$ cat src/rtl/mem_cmd_arbiter_pkg.sv
// Shared definitions for the memory command arbiter: FSM state encoding,
// AXI burst-type encodings and the round-robin helper.
package mem_cmd_arbiter_pkg;

    // Arbiter FSM states. There is only ever one burst in flight, so the write
    // and read paths each get an issue state and a wait state.
    typedef enum logic [2:0] {
        IDLE     = 3'd0,
        ISSUE_WR = 3'd1,
        WAIT_WR  = 3'd2,
        ISSUE_RD = 3'd3,
        WAIT_RD  = 3'd4
    } arb_state_e;

    // AXI AxBURST encodings.
    localparam logic [1:0] BURST_FIXED = 2'd0;
    localparam logic [1:0] BURST_INCR  = 2'd1;
    localparam logic [1:0] BURST_WRAP  = 2'd2;

    // Encoding of the "last served" round-robin flag.
    localparam logic SERVED_RD = 1'b0;
    localparam logic SERVED_WR = 1'b1;

    // True when the writer should be granted from IDLE. With only one
    // requester active it wins outright; with both active the one that was
    // not served last wins.
    function automatic logic pick_writer(input logic wr_req,
                                         input logic rd_req,
                                         input logic last_served);
        return wr_req && (!rd_req || (last_served == SERVED_RD));
    endfunction

endpackage

$ cat src/rtl/burst_watchdog.sv
// Per-burst watchdog: counts cycles spent waiting on a burst and flags
// expiry on the cycle the count reaches TIMEOUT_CYCLES-1.
module burst_watchdog #(
    parameter int TIMEOUT_CYCLES = 1024
) (
    input  logic clk,
    input  logic rst_n,
    input  logic clear,
    input  logic enable,
    output logic expired
);

    // Counter only has to reach TIMEOUT_CYCLES-1; keep at least one bit.
    localparam int CNT_W = (TIMEOUT_CYCLES > 2) ? $clog2(TIMEOUT_CYCLES) : 1;
    localparam logic [CNT_W-1:0] LIMIT = CNT_W'(TIMEOUT_CYCLES - 1);

    logic [CNT_W-1:0] count_q;
    logic [CNT_W-1:0] count_d;
    logic             at_limit;

    assign at_limit = (count_q == LIMIT);
    assign expired  = enable && at_limit;

    // Clear has priority; the count parks at the limit rather than wrapping
    // so a stalled owner cannot see a second spurious expiry.
    always_comb begin
        count_d = count_q;
        if (clear) begin
            count_d = '0;
        end else if (enable && !at_limit) begin
            count_d = count_q + CNT_W'(1);
        end
    end

    // Count register.
    always_ff @(posedge clk or negedge rst_n) begin
        if (!rst_n) begin
            count_q <= '0;
        end else begin
            count_q <= count_d;
        end
    end

endmodule

$ cat src/rtl/mem_cmd_arbiter.sv
// Round-robin arbiter between a write and a read requester in front of an
// AXI master. One burst is outstanding at a time; completion is observed on
// the B channel (writes) or the last R beat (reads), with a watchdog that
// abandons a burst that never completes.
module mem_cmd_arbiter
    import mem_cmd_arbiter_pkg::*;
#(
    parameter int ADDR_WIDTH     = 32,
    parameter int ID_WIDTH       = 4,
    parameter int TIMEOUT_CYCLES = 1024
) (
    input  logic                  clk,
    input  logic                  rst_n,

    // Write requester
    input  logic                  wr_req,
    input  logic [ADDR_WIDTH-1:0] wr_addr,
    input  logic [31:0]           wr_len,
    input  logic [2:0]            wr_size,
    input  logic [1:0]            wr_burst,

    // Read requester
    input  logic                  rd_req,
    input  logic [ADDR_WIDTH-1:0] rd_addr,
    input  logic [31:0]           rd_len,
    input  logic [2:0]            rd_size,
    input  logic [1:0]            rd_burst,

    // Requester handshakes
    output logic                  wr_grant,
    output logic                  rd_grant,
    output logic                  wr_done,
    output logic                  rd_done,

    // Commands to the AXI master
    output logic                  start_write,
    output logic                  start_read,
    output logic [ADDR_WIDTH-1:0] write_addr,
    output logic [31:0]           write_len,
    output logic [2:0]            write_size,
    output logic [1:0]            write_burst,
    output logic [ID_WIDTH-1:0]   write_id,
    output logic [ADDR_WIDTH-1:0] read_addr,
    output logic [31:0]           read_len,
    output logic [2:0]            read_size,
    output logic [1:0]            read_burst,
    output logic [ID_WIDTH-1:0]   read_id,

    // AXI completion observation
    input  logic                  bvalid,
    input  logic                  bready,
    input  logic                  rvalid,
    input  logic                  rready,
    input  logic                  rlast,
    output logic                  timeout_err
);

    arb_state_e            state_q, state_d;
    logic                  last_served_q, last_served_d;

    logic [ADDR_WIDTH-1:0] write_addr_q, write_addr_d;
    logic [31:0]           write_len_q, write_len_d;
    logic [2:0]            write_size_q, write_size_d;
    logic [1:0]            write_burst_q, write_burst_d;
    logic [ID_WIDTH-1:0]   write_id_q, write_id_d;

    logic [ADDR_WIDTH-1:0] read_addr_q, read_addr_d;
    logic [31:0]           read_len_q, read_len_d;
    logic [2:0]            read_size_q, read_size_d;
    logic [1:0]            read_burst_q, read_burst_d;
    logic [ID_WIDTH-1:0]   read_id_q, read_id_d;

    logic                  wr_done_q, wr_done_d;
    logic                  rd_done_q, rd_done_d;
    logic                  timeout_q, timeout_d;

    logic                  wr_complete;
    logic                  rd_complete;
    logic                  wd_clear;
    logic                  wd_enable;
    logic                  wd_expired;

    // Completion qualifiers; they only matter in the matching wait state.
    assign wr_complete = bvalid && bready;
    assign rd_complete = rvalid && rready && rlast;

    // The watchdog restarts while a command is being issued so it reads zero
    // on the first wait cycle, and runs only while waiting.
    assign wd_clear  = (state_q == ISSUE_WR) || (state_q == ISSUE_RD);
    assign wd_enable = (state_q == WAIT_WR)  || (state_q == WAIT_RD);

    burst_watchdog #(
        .TIMEOUT_CYCLES (TIMEOUT_CYCLES)
    ) u_watchdog (
        .clk     (clk),
        .rst_n   (rst_n),
        .clear   (wd_clear),
        .enable  (wd_enable),
        .expired (wd_expired)
    );

    // Next-state, command capture, ID advance and pulse generation.
    always_comb begin
        state_d       = state_q;
        last_served_d = last_served_q;

        write_addr_d  = write_addr_q;
        write_len_d   = write_len_q;
        write_size_d  = write_size_q;
        write_burst_d = write_burst_q;
        write_id_d    = write_id_q;

        read_addr_d   = read_addr_q;
        read_len_d    = read_len_q;
        read_size_d   = read_size_q;
        read_burst_d  = read_burst_q;
        read_id_d     = read_id_q;

        wr_done_d     = 1'b0;
        rd_done_d     = 1'b0;
        timeout_d     = 1'b0;

        case (state_q)
            IDLE: begin
                if (pick_writer(wr_req, rd_req, last_served_q)) begin
                    state_d       = ISSUE_WR;
                    last_served_d = SERVED_WR;
                    write_addr_d  = wr_addr;
                    write_len_d   = wr_len;
                    write_size_d  = wr_size;
                    write_burst_d = wr_burst;
                end else if (rd_req) begin
                    state_d       = ISSUE_RD;
                    last_served_d = SERVED_RD;
                    read_addr_d   = rd_addr;
                    read_len_d    = rd_len;
                    read_size_d   = rd_size;
                    read_burst_d  = rd_burst;
                end
            end

            ISSUE_WR: state_d = WAIT_WR;

            // Completion wins over a coincident watchdog expiry.
            WAIT_WR: begin
                if (wr_complete) begin
                    state_d    = IDLE;
                    wr_done_d  = 1'b1;
                    write_id_d = write_id_q + ID_WIDTH'(1);
                end else if (wd_expired) begin
                    state_d   = IDLE;
                    timeout_d = 1'b1;
                end
            end

            ISSUE_RD: state_d = WAIT_RD;

            WAIT_RD: begin
                if (rd_complete) begin
                    state_d   = IDLE;
                    rd_done_d = 1'b1;
                    read_id_d = read_id_q + ID_WIDTH'(1);
                end else if (wd_expired) begin
                    state_d   = IDLE;
                    timeout_d = 1'b1;
                end
            end

            default: state_d = IDLE;
        endcase
    end

    // State, command and pulse registers. Reset leaves the reader as last
    // served so the writer wins the first contested grant.
    always_ff @(posedge clk or negedge rst_n) begin
        if (!rst_n) begin
            state_q       <= IDLE;
            last_served_q <= SERVED_RD;
            write_addr_q  <= '0;
            write_len_q   <= '0;
            write_size_q  <= '0;
            write_burst_q <= '0;
            write_id_q    <= '0;
            read_addr_q   <= '0;
            read_len_q    <= '0;
            read_size_q   <= '0;
            read_burst_q  <= '0;
            read_id_q     <= '0;
            wr_done_q     <= 1'b0;
            rd_done_q     <= 1'b0;
            timeout_q     <= 1'b0;
        end else begin
            state_q       <= state_d;
            last_served_q <= last_served_d;
            write_addr_q  <= write_addr_d;
            write_len_q   <= write_len_d;
            write_size_q  <= write_size_d;
            write_burst_q <= write_burst_d;
            write_id_q    <= write_id_d;
            read_addr_q   <= read_addr_d;
            read_len_q    <= read_len_d;
            read_size_q   <= read_size_d;
            read_burst_q  <= read_burst_d;
            read_id_q     <= read_id_d;
            wr_done_q     <= wr_done_d;
            rd_done_q     <= rd_done_d;
            timeout_q     <= timeout_d;
        end
    end

    // Grant and start are the same single-cycle issue-state decode.
    assign start_write = (state_q == ISSUE_WR);
    assign wr_grant    = (state_q == ISSUE_WR);
    assign start_read  = (state_q == ISSUE_RD);
    assign rd_grant    = (state_q == ISSUE_RD);

    assign wr_done     = wr_done_q;
    assign rd_done     = rd_done_q;
    assign timeout_err = timeout_q;

    assign write_addr  = write_addr_q;
    assign write_len   = write_len_q;
    assign write_size  = write_size_q;
    assign write_burst = write_burst_q;
    assign write_id    = write_id_q;
    assign read_addr   = read_addr_q;
    assign read_len    = read_len_q;
    assign read_size   = read_size_q;
    assign read_burst  = read_burst_q;
    assign read_id     = read_id_q;

endmodule

$ cat config.mk
export PLATFORM = ihp-sg13g2
export DESIGN_NAME = mem_cmd_arbiter
export DESIGN_NICKNAME = d
export VERILOG_FILES = /design/src/rtl/mem_cmd_arbiter_pkg.sv /design/src/rtl/burst_watchdog.sv /design/src/rtl/mem_cmd_arbiter.sv
export SDC_FILE = /design/constraint.sdc
export NUM_CORES = 1
export LEC_CHECK = 0
export ABC_CLOCK_PERIOD_IN_PS = 1250
export BUFFER_PORTS_ARGS = -buffer_cell sg13g2_buf_2
export CAP_MARGIN = 20
export CORE_AREA = 22 22 179 182
export CTS_CLUSTER_DIAMETER = 100
export DETAILED_ROUTE_END_ITERATION = 8
export DIE_AREA = 0 0 201 204
export PLACE_DENSITY = 0.82
export SKIP_LAST_GASP = 1
export SLEW_MARGIN = 5
export SYNTH_ARGS = -nofsm -noshare
export SYNTH_HDL_FRONTEND = slang
export SYNTH_SLANG_ARGS = --single-unit
$ cat constraint.sdc
create_clock -name clk -period 1.25 [get_ports clk]
set_input_delay 0.25 -clock clk [delete_from_list [all_inputs] [get_ports clk]]
set_output_delay 0.25 -clock clk [all_outputs]
set_load 0.01 [all_outputs]
==> After elaboration in Yosys (flattened, before gate mapping) <==
Index checks and enable logic that the tools add are counted.
{ "totals": {"output_inout_bits": 153, "inputBits": 147, "ff_bits": 163, "wordCells": 64} }
{ "op_classes": {"n_reduce_logical": 19, "eq_ne": 6, "muxes": 18, "n_bitwise": 2, "n_addsub": 3} }
{ "op_table": {"columns": ["cell", "count"], "rows": [
  ["2-to-1 mux 10 bit", 2],
  ["2-to-1 mux 3 bit", 5],
  ["one-hot mux 3 bit (5 select lines)", 1],
  ["adder 10 x 1 -> 10 bit (second input constant)", 1],
  ["equality test 10 bit (second input constant)", 1],
  ["2-to-1 mux 1 bit", 9],
  ["adder 4 x 1 -> 4 bit (second input constant)", 2],
  ["AND reduction 2 bit", 4],
  ["equality test 3 x 2 -> 1 bit (second input constant)", 2],
  ["logical AND 1 bit", 6],
  ["nonzero test 2 bit", 2],
  ["equality test 3 x 1 -> 1 bit (second input constant)", 1],
  ["equality test 3 bit (second input constant)", 1],
  ["zero test 3 bit", 1],
  ["logical OR 1 bit", 3],
  ["inequality test 3 bit (second input constant)", 1],
  ["AND reduction 3 bit", 1],
  ["zero test 1 bit", 2],
  ["NOT 1 bit", 2],
  ["one-hot mux 1 bit (2 select lines)", 1]
]} }

==> Depth between registers and ports, before layout <==
Gate-level depths: netlist of the first run.
{ "logic_depth": {"word_depth": 6, "depth_mapped": 7, "ltp_nobuf": 4} }

==> Hierarchy <==
Synthesis of the first run repeated with hierarchy kept, for this count alone.
{ "unflattened": {"hier_cells": 422, "area_unflattened_um2": 11739.1} }
{ "modules_own_cells": {"columns": ["module", "area_per_inst_um2", "seq_area_each_um2", "cells_per_inst", "instances"], "rows": [
  ["mem_cmd_arbiter", 10801.1, 7495.3, 362, 1],
  ["burst_watchdog", 938.0, 489.9, 60, 1]
]} }

==> Worst setup path after synthesis of the first run <==
No wires, ideal clock.
{ "synth_timing": {"kind": "reg-to-reg", "start": "register state_q[2]", "end": "register u_watchdog.count_q[5]", "synth_period_minus_slack_ps": 1026, "n_path_buf": 1, "required_ps": 1128, "path_stages_with_launch": 6, "setup_time_ps": 122, "arrival_ps": 905, "slack_ps": 224, "cell_sequence": "dfrbpq_1 > buf_16 > xor2_1 > nand3_1 > nor3_1 > mux2_1"} }
{ "synth_via": {"elab_chain_len": 4, "elab_cells_between_ends": 9, "classes_between": "eq/ne: 4; mux: 1; reduce/logical: 4"} }
{ "synth_lines": {"columns": ["element", "line_no", "text"], "rows": [
  ["from (decl)", "mem_cmd_arbiter.sv:58", "arb_state_e state_q, state_d;"],
  ["from (signal assigned)", "mem_cmd_arbiter.sv:193", "state_q <= state_d;"],
  ["equality test 3 x 2 -> 1 bit / equality test 3 bit (equally long branches)", "mem_cmd_arbiter.sv:90", "assign wd_enable = (state_q == WAIT_WR) || (state_q == WAIT_RD);"],
  ["logical OR 1 bit", "mem_cmd_arbiter.sv:90", null],
  ["logical AND 1 bit", "burst_watchdog.sv:30", "end else if (enable && !at_limit) begin"],
  ["nonzero test 2 bit (no line)", null, null],
  ["to (signal assigned)", "burst_watchdog.sv:40", "count_q <= count_d;"],
  ["to (decl)", "burst_watchdog.sv:17", "logic [CNT_W-1:0] count_q;"]
]} }
Parallel ways exist; a longest one is shown, timed or not.
A chain may end at the register's enable or synchronous reset.

==> Final worst setup path of the first run <==
{ "layout_timing": {"start": "register state_q[2]", "end": "register write_len_q[8], in the netlist write_len[8]"} }
{ "layout_via": {"elab_chain_len": 2} }
{ "layout_lines": {"columns": ["element", "line_no", "text"], "rows": [
  ["zero test 3 bit", "mem_cmd_arbiter.sv:123", "case (state_q)"],
  ["AND reduction 2 bit (no line)", null, null],
  ["to (signal assigned)", "mem_cmd_arbiter.sv:196", "write_len_q <= write_len_d;"],
  ["to (decl)", "mem_cmd_arbiter.sv:62", "logic [31:0] write_len_q, write_len_d;"]
]} }
No other way between the ends.

==> flow_summary.toml, run 1 <==
[drt]
drtIter0Drc = 149
drc_errors = 0
drt_wl_total_mm = 28.0
ant_nets = 0
wl_per_cell_um = 34.5
vias = 4608
dr.pass1.iters = 4
drt-vias-per-instance = 5.68

[grt]
antenna_found_initial = 0
grt_max_degree = 17
overflow = 0
grt_pass1_vias = 5048
grt_usage = 0.0894
grt_pass1_wl_mm = 40.2

[sta]
maxSlewHeadroom = 0.864
hold_viol = 0
rsz0062_at_grt = "no"
tightest_slew_ns = 0.341
fmax_mhz = 856
clock_skew_ns = 0.00488
slew_viol_final = 0
post-route-min-period_ns = 1.17
finalCritPeriodShare = 0.934
drv_fanout = 1
setup_viol = 0

[floorplanning]
io_pins = 300
dieArea_um2 = 41000
die_h_um = 204
die_x_um = 201
rows = 42
start_util = 0.475
coreArea_um2 = 24800
n_tap_cell = 0

[place]
dp_hpwl_mm = 23.1
portBuffers = 299
gp_congestion = 0.636
placed_area_um2 = 14800

[worst_setup_path]
slowest_delay_ns = 0.22
cp-end-kind = "flop"
crit_chain = "nor3_2 > buf_1 > nand3_1 > buf_8 > buf_4 > buf_2 > mux2_1"
cp.arrival_ns = 1.42
r2r_cells = 7
crit_path_top_delay_cell = "dfrbpq_2"
critical_path_class = "flop to flop"
start_kind = "flop"
cp.required_ns = 1.50
critPathMaxFanout = 7

[logic_synthesis]
netlist_area_um2 = 11800
yosysSeqAreaShare = 0.677
synth_cell_types = 26
synth.area.top_cells = "dfrbpq_1 (68%), mux2_1 (22%), buf_4 (1.7%), xnor2_1 (0.86%), nand3_1 (0.77%)"
synth_area_per_cell_um2 = 28.4
synth_top_area_cell = "dfrbpq_1"
synth_common_cells = "dfrbpq_1 (163), mux2_1 (143), buf_4 (14), nand3_1 (10)"
synth.top_cell.area_share = 0.677
ys_ff_latch = 163
synthCells = 415
syn-num-nets = 562
yosys_warnings = 1
yosysMostFrequentCell = "dfrbpq_1"
synthFlopType = "dfrbpq_1"

[run]
maxCapViolations = 0

[power]
power_density_nw_per_um2 = 1380
finalPower_mw = 22.6
vdd_drop_max_uv = 14300
power.leakage_nw = 687

[clock_network]
htreeDepth = 5
cts_tree = "built"
clockBufferDepth = 3
cts_buffers = 49
root_buffer = "buf_8"
ctsHoldBuffers = 0
clk_pin_slew_ns = 0.03
clkLatencyLatePin_ns = 0.37
cts_sinks = 163

[min_path]
hold_depth = 2
hold_path_class = "primary input to flop"

[finish]
n_antenna_cell = 0
final_cell_area_um2 = 16400
areaGrowthSynthToFinish_pct = 38.9
drive_gt1_frac = 0.478
fillers = 1082
finish.net_count = 957
regArea_um2 = 7990
multi_input_area_um2 = 3410

[status]
violations = "max-fanout violations"
status = "complete, but fails checks"
==> worst paths after layout <==
path                            slack (ns)                        end                    from
worst max register to register        0.08   write_len[8]$_DFFE_PN0P_  state_q[2]$_DFFE_PN0P_
max in group asynchronous             0.61   read_addr[2]$_DFFE_PN0P_                   rst_n
worst max-delay path                  0.08   write_len[8]$_DFFE_PN0P_  state_q[2]$_DFFE_PN0P_
worst min register to register        0.29     read_id[3]$_DFFE_PN0P_  read_id[3]$_DFFE_PN0P_
min in group asynchronous             0.20  write_len[13]$_DFFE_PN0P_                   rst_n
worst min-delay path                  0.07   read_addr[6]$_DFFE_PN0P_              rd_addr[6]
==> cell type report <==
type	instances	area share
clock buffers	49	0.0917
clock inverters	3	0.000996
repair buffers	369	0.209
flip-flops and latches	163	0.487
multi-input cells	218	0.208
inverters	9	0.00343
==> placed cells by master, fill, tap and decap left out, drive strengths merged, types with 4 or more instances in the layout <==
master,count
nand3,10
buf,418
nor3,7
nand4,5
nor2,9
nand2,8
mux2,143
nor4,4
inv,12
a21oi,5
dfrbpq,163
xnor2,7
==> flip-flops by register name, indices dropped and copies added (netlist names) <==
register,flops
last_served_q,1
rd_done,1
read_addr,32
read_burst,2
read_id,4
read_len,32
read_size,3
state_q,3
timeout_err,1
u_watchdog.count_q,10
wr_done,1
write_addr,32
write_burst,2
write_id,4
write_len,32
write_size,3
==> cell families (layout without fill, tap and decap cells) <==
logic type	count (synthesis)	in the layout	synth area share
flip-flops	163	163	0.677
multiplexers	143	143	0.220
XOR/XNOR	10	10	0.0123
AO/OA/AOI/OAI	10	10	0.00845
buffers and inverters	34	430	0.0360
AND/OR/NAND/NOR	55	55	0.0467
==> what timing repair did <==
item	CTS	global route
setup buffers	2	5
resized for setup	6	10
pin swaps	2	3
setup endpoints to repair	55	49
==> through the flow <==
| stage | setup slack (ns) | instances | utilization | TNS [ns] | hold slack (ns) |
|---|---|---|---|---|---|
| after floorplan | 0.224 | 415 | - | 0 | 0.283 |
| after global placement | 0.00291 | 751 | 0.594 | 0 | 0.274 |
| after detailed placement | -0.0249 | 752 | 0.594 | -0.127 | 0.278 |
| after CTS | 0.0238 | 806 | 0.657 | 0 | 0.0386 |
| after global routing | 0.0153 | 811 | 0.660 | 0 | 0.0449 |
| final | 0.0821 | 811 | 0.660 | 0 | 0.0733 |
==> critical path, delay by kind of cell (launching register included) <==
| kind | cells | cell delay (ns) |
|---|---|---|
| mux | 1 | 0.15 |
| buf+inv | 4 | 0.45 |
| flops | 1 | 0.22 |
| simple gates | 2 | 0.23 |
==> report_power, final <==
group | internal (mW) | switching, mW
combinational | 3.34 | 2.48
sequential | 10.5 | 0.927
clock | 3.80 | 1.65
==> layer usage <==
layer,vias to the layer above,track usage,routed length (um)
Metal5,-,0,0
Metal4,0,0,445
Metal3,63,0.143,12500
Metal2,2153,0.223,15100
Metal1,2392,-,-
(Power assumes the default switching activity.)
==> run 2: changes to the inputs <==
--- a/config.mk
+++ b/config.mk
@@ -8,13 +8,14 @@
 export ABC_CLOCK_PERIOD_IN_PS = 1250
 export BUFFER_PORTS_ARGS = -buffer_cell sg13g2_buf_2
 export CAP_MARGIN = 20
-export CORE_AREA = 22 22 179 182
+export CORE_AREA = 22 22 178 181
 export CTS_CLUSTER_DIAMETER = 100
 export DETAILED_ROUTE_END_ITERATION = 8
-export DIE_AREA = 0 0 201 204
-export PLACE_DENSITY = 0.82
+export DIE_AREA = 0 0 200 203
+export PLACE_DENSITY = 0.83
 export SKIP_LAST_GASP = 1
 export SLEW_MARGIN = 5
 export SYNTH_ARGS = -nofsm -noshare
 export SYNTH_HDL_FRONTEND = slang
+export SYNTH_HIERARCHICAL = 1
 export SYNTH_SLANG_ARGS = --single-unit
==> run 2 against run 1 <==
Effect of this change: the run still ends with max-fanout violations unresolved; sequential share of layout area decreased by 0.32 points; sequential cell count unchanged; routed wire length decreased by 1.1%; sequential power barely moved; clock-buffer cell count grew 1; cell count is 2.1% higher; first-iteration DRC count grew 34%; combinational power is 4.8% lower; maximum frequency shrank 4.9%; setup slack worse by 0.060 ns; critical path type unchanged; critical endpoint is now u_watchdog/count_q[7]$_DFFE_PN0P_; largest cell class unchanged; largest power group unchanged.
==> flow_summary.toml, run 2 <==
[status]
status = "complete, but fails checks"
violations = "max-fanout violations"

[finish]
n_antenna_cell = 0
fillers = 1022
multi_input_area_um2 = 3430
mostFrequentLayoutCell = "buf_2"
final_cell_area_um2 = 16500
drive_gt1_frac = 0.471
finish.net_count = 973
areaGrowthSynthToFinish_pct = 40.6
layout_common_cells = "buf_2 (314), dfrbpq_1 (160), mux2_1 (138), buf_8 (45), buf_1 (43)"
regArea_um2 = 7990

[worst_setup_path]
start_kind = "flop"
cp.required_ns = 1.49
cp.arrival_ns = 1.47
critical_path_class = "flop to flop"
critPathMaxFanout = 4
cp-end-kind = "flop"

[logic_synthesis]
ys_ff_latch = 163
synth_common_cells = "dfrbpq_1 (163), mux2_1 (138), nor3_1 (13), a21oi_1 (12), buf_4 (12)"
synth_area_per_cell_um2 = 27.8
synthFlopType = "dfrbpq_1"
synth.area.top_cells = "dfrbpq_1 (68%), mux2_1 (21%), buf_4 (1.5%), nor3_1 (1.0%), a21oi_1 (0.93%)"
syn-num-nets = 569
yosys_warnings = 4
yosysMostFrequentCell = "dfrbpq_1"
netlist_area_um2 = 11700
yosysSeqAreaShare = 0.680
synth.top_cell.area_share = 0.680
synthCells = 422
synth_cell_types = 27
synth_top_area_cell = "dfrbpq_1"

[floorplanning]
coreArea_um2 = 24100
io_pins = 300
rows = 41
dieArea_um2 = 40600
start_util = 0.487
n_tap_cell = 0
die_x_um = 200
die_h_um = 203

[drt]
wl_per_cell_um = 33.5
vias = 4685
drt_wl_total_mm = 27.7
dr.pass1.iters = 4
drc_errors = 0
drt-vias-per-instance = 5.66
ant_nets = 0
drtIter0Drc = 199

[sta]
maxSlewHeadroom = 0.905
hold_viol = 0
setup_viol = 0
rsz0062_at_grt = "yes"
drv_fanout = 1
finalCritPeriodShare = 0.982
fmax_mhz = 815
clock_skew_ns = 0.00730
slew_viol_final = 0
post-route-min-period_ns = 1.23
tightest_slew_ns = 0.238

[power]
p_sw_frac = 0.220
vdd_drop_max_uv = 9570
power_density_nw_per_um2 = 1360
power.leakage_nw = 635
power.switching_mw = 4.91
p_clk_frac = 0.245
power.internal_mw = 17.5
finalPower_mw = 22.4
power_frac_comb = 0.247
seqPwrFrac = 0.508

[run]
maxCapViolations = 0

[place]
dp_hpwl_mm = 22.7
placed_area_um2 = 14900
gp_congestion = 0.614
portBuffers = 299

[clock_network]
clkLatencyLatePin_ns = 0.37
clockBufferDepth = 3
htreeDepth = 5
cts_buffers = 49
ctsHoldBuffers = 0
cts_sinks = 163
clk_pin_slew_ns = 0.03
cts_tree = "built"
root_buffer = "buf_8"

[grt]
grt_pass1_vias = 5223
grt_max_degree = 17
grt_usage = 0.0894
grt_pass1_wl_mm = 40.1
overflow = 0
antenna_found_initial = 0

[min_path]
hold_path_class = "primary input to flop"
run 2: changes by cell type in the layout (fill, tap and decap cells not counted), moves of 5 or more:
cell / before / now
xnor2_1: 7 / 2
nor3_1: 4 / 13
a21oi_1: 5 / 11
nor4_1: 1 / 6
mux2_1: 143 / 138
buf_8: 40 / 45
run 2: cell type report:
type,instances,area share
Clock inverter,3,0.000989
Timing Repair Buffer,373,0.213
Clock buffer,50,0.0916
Sequential cell,163,0.484
Multi-Input combinational cell,230,0.208
Inverter,9,0.00297
run 2: critical path: stages, from the launching register on:
cell      delay (ns)
dfrbpq_2        0.20
nand2b_1        0.12
a21oi_2         0.10
nand4_1         0.18
buf_1           0.12
buf_1           0.08
nor3_1          0.14
and2_1          0.13
nor3_1          0.04
run 2: cell families after synthesis:
logic type	count (synthesis)	share of synthesized area
DFF	163	0.680
muxes	138	0.213
and+or+nand+nor	67	0.0529
buffers and inverters	29	0.0295
AOI/OAI and AO/OA	17	0.0142
xor gates and xnor gates	8	0.00989
run 2: power by group through the flow:
stage / Clock (mW) / Combinational, mW / Sequential (mW)
5_1_grt: 5.75 / 5.92 / 11.6
4_1_cts: 5.53 / 5.56 / 11.4
3_3_place_gp: 0 / 5.42 / 11.3
6_report: 5.48 / 5.53 / 11.4
3_5_place_dp: 0 / 5.54 / 11.4
2_1_floorplan: 0 / 2.35 / 11.7
run 2: path summary, 6_finish.rpt:
path | startpoint | to | slack [ns] | depth (start not counted)
worst min-delay path | wr_addr[9] | write_addr[9]$_DFFE_PN0P_ | 0.07 | 2
worst min register to register | write_id[3]$_DFFE_PN0P_ | write_id[3]$_DFFE_PN0P_ | 0.27 | 1
worst max register to register | state_q[2]$_DFFE_PN0P_ | u_watchdog/count_q[7]$_DFFE_PN0P_ | 0.02 | 8
worst max-delay path | state_q[2]$_DFFE_PN0P_ | u_watchdog/count_q[7]$_DFFE_PN0P_ | 0.02 | 8
min in group asynchronous | rst_n | read_addr[16]$_DFFE_PN0P_ | 0.16 | 2
max in group asynchronous | rst_n | write_addr[31]$_DFFE_PN0P_ | 0.71 | 4
run 2: what timing repair did:
action | 4_1_cts | 5_1_grt
setup buffers | 0 | 3
resized for setup | 1 | 5
pin swaps | 0 | 2
setup endpoints to repair | 4 | 12
run 2: metal layers:
metal	wire length [um]	up-vias	global-route usage
Metal5	0	-	0
Metal4	223	0	0
Metal3	12100	45	0.139
Metal2	15400	2209	0.228
Metal1	-	2431	-
run 2: per-stage QoR:
stage               cells  TNS [ns]  hold slack (ns)  worst slack, ns  utilization
floorplan             422  -0.00856            0.268         -0.00856            -
global placement      772         0            0.269           0.0953        0.620
detailed placement    772         0            0.269           0.0698        0.620
CTS                   825         0           0.0489          0.00481        0.683
global route          828    -0.343           0.0371          -0.0646        0.685
finish                828         0           0.0729           0.0224        0.685
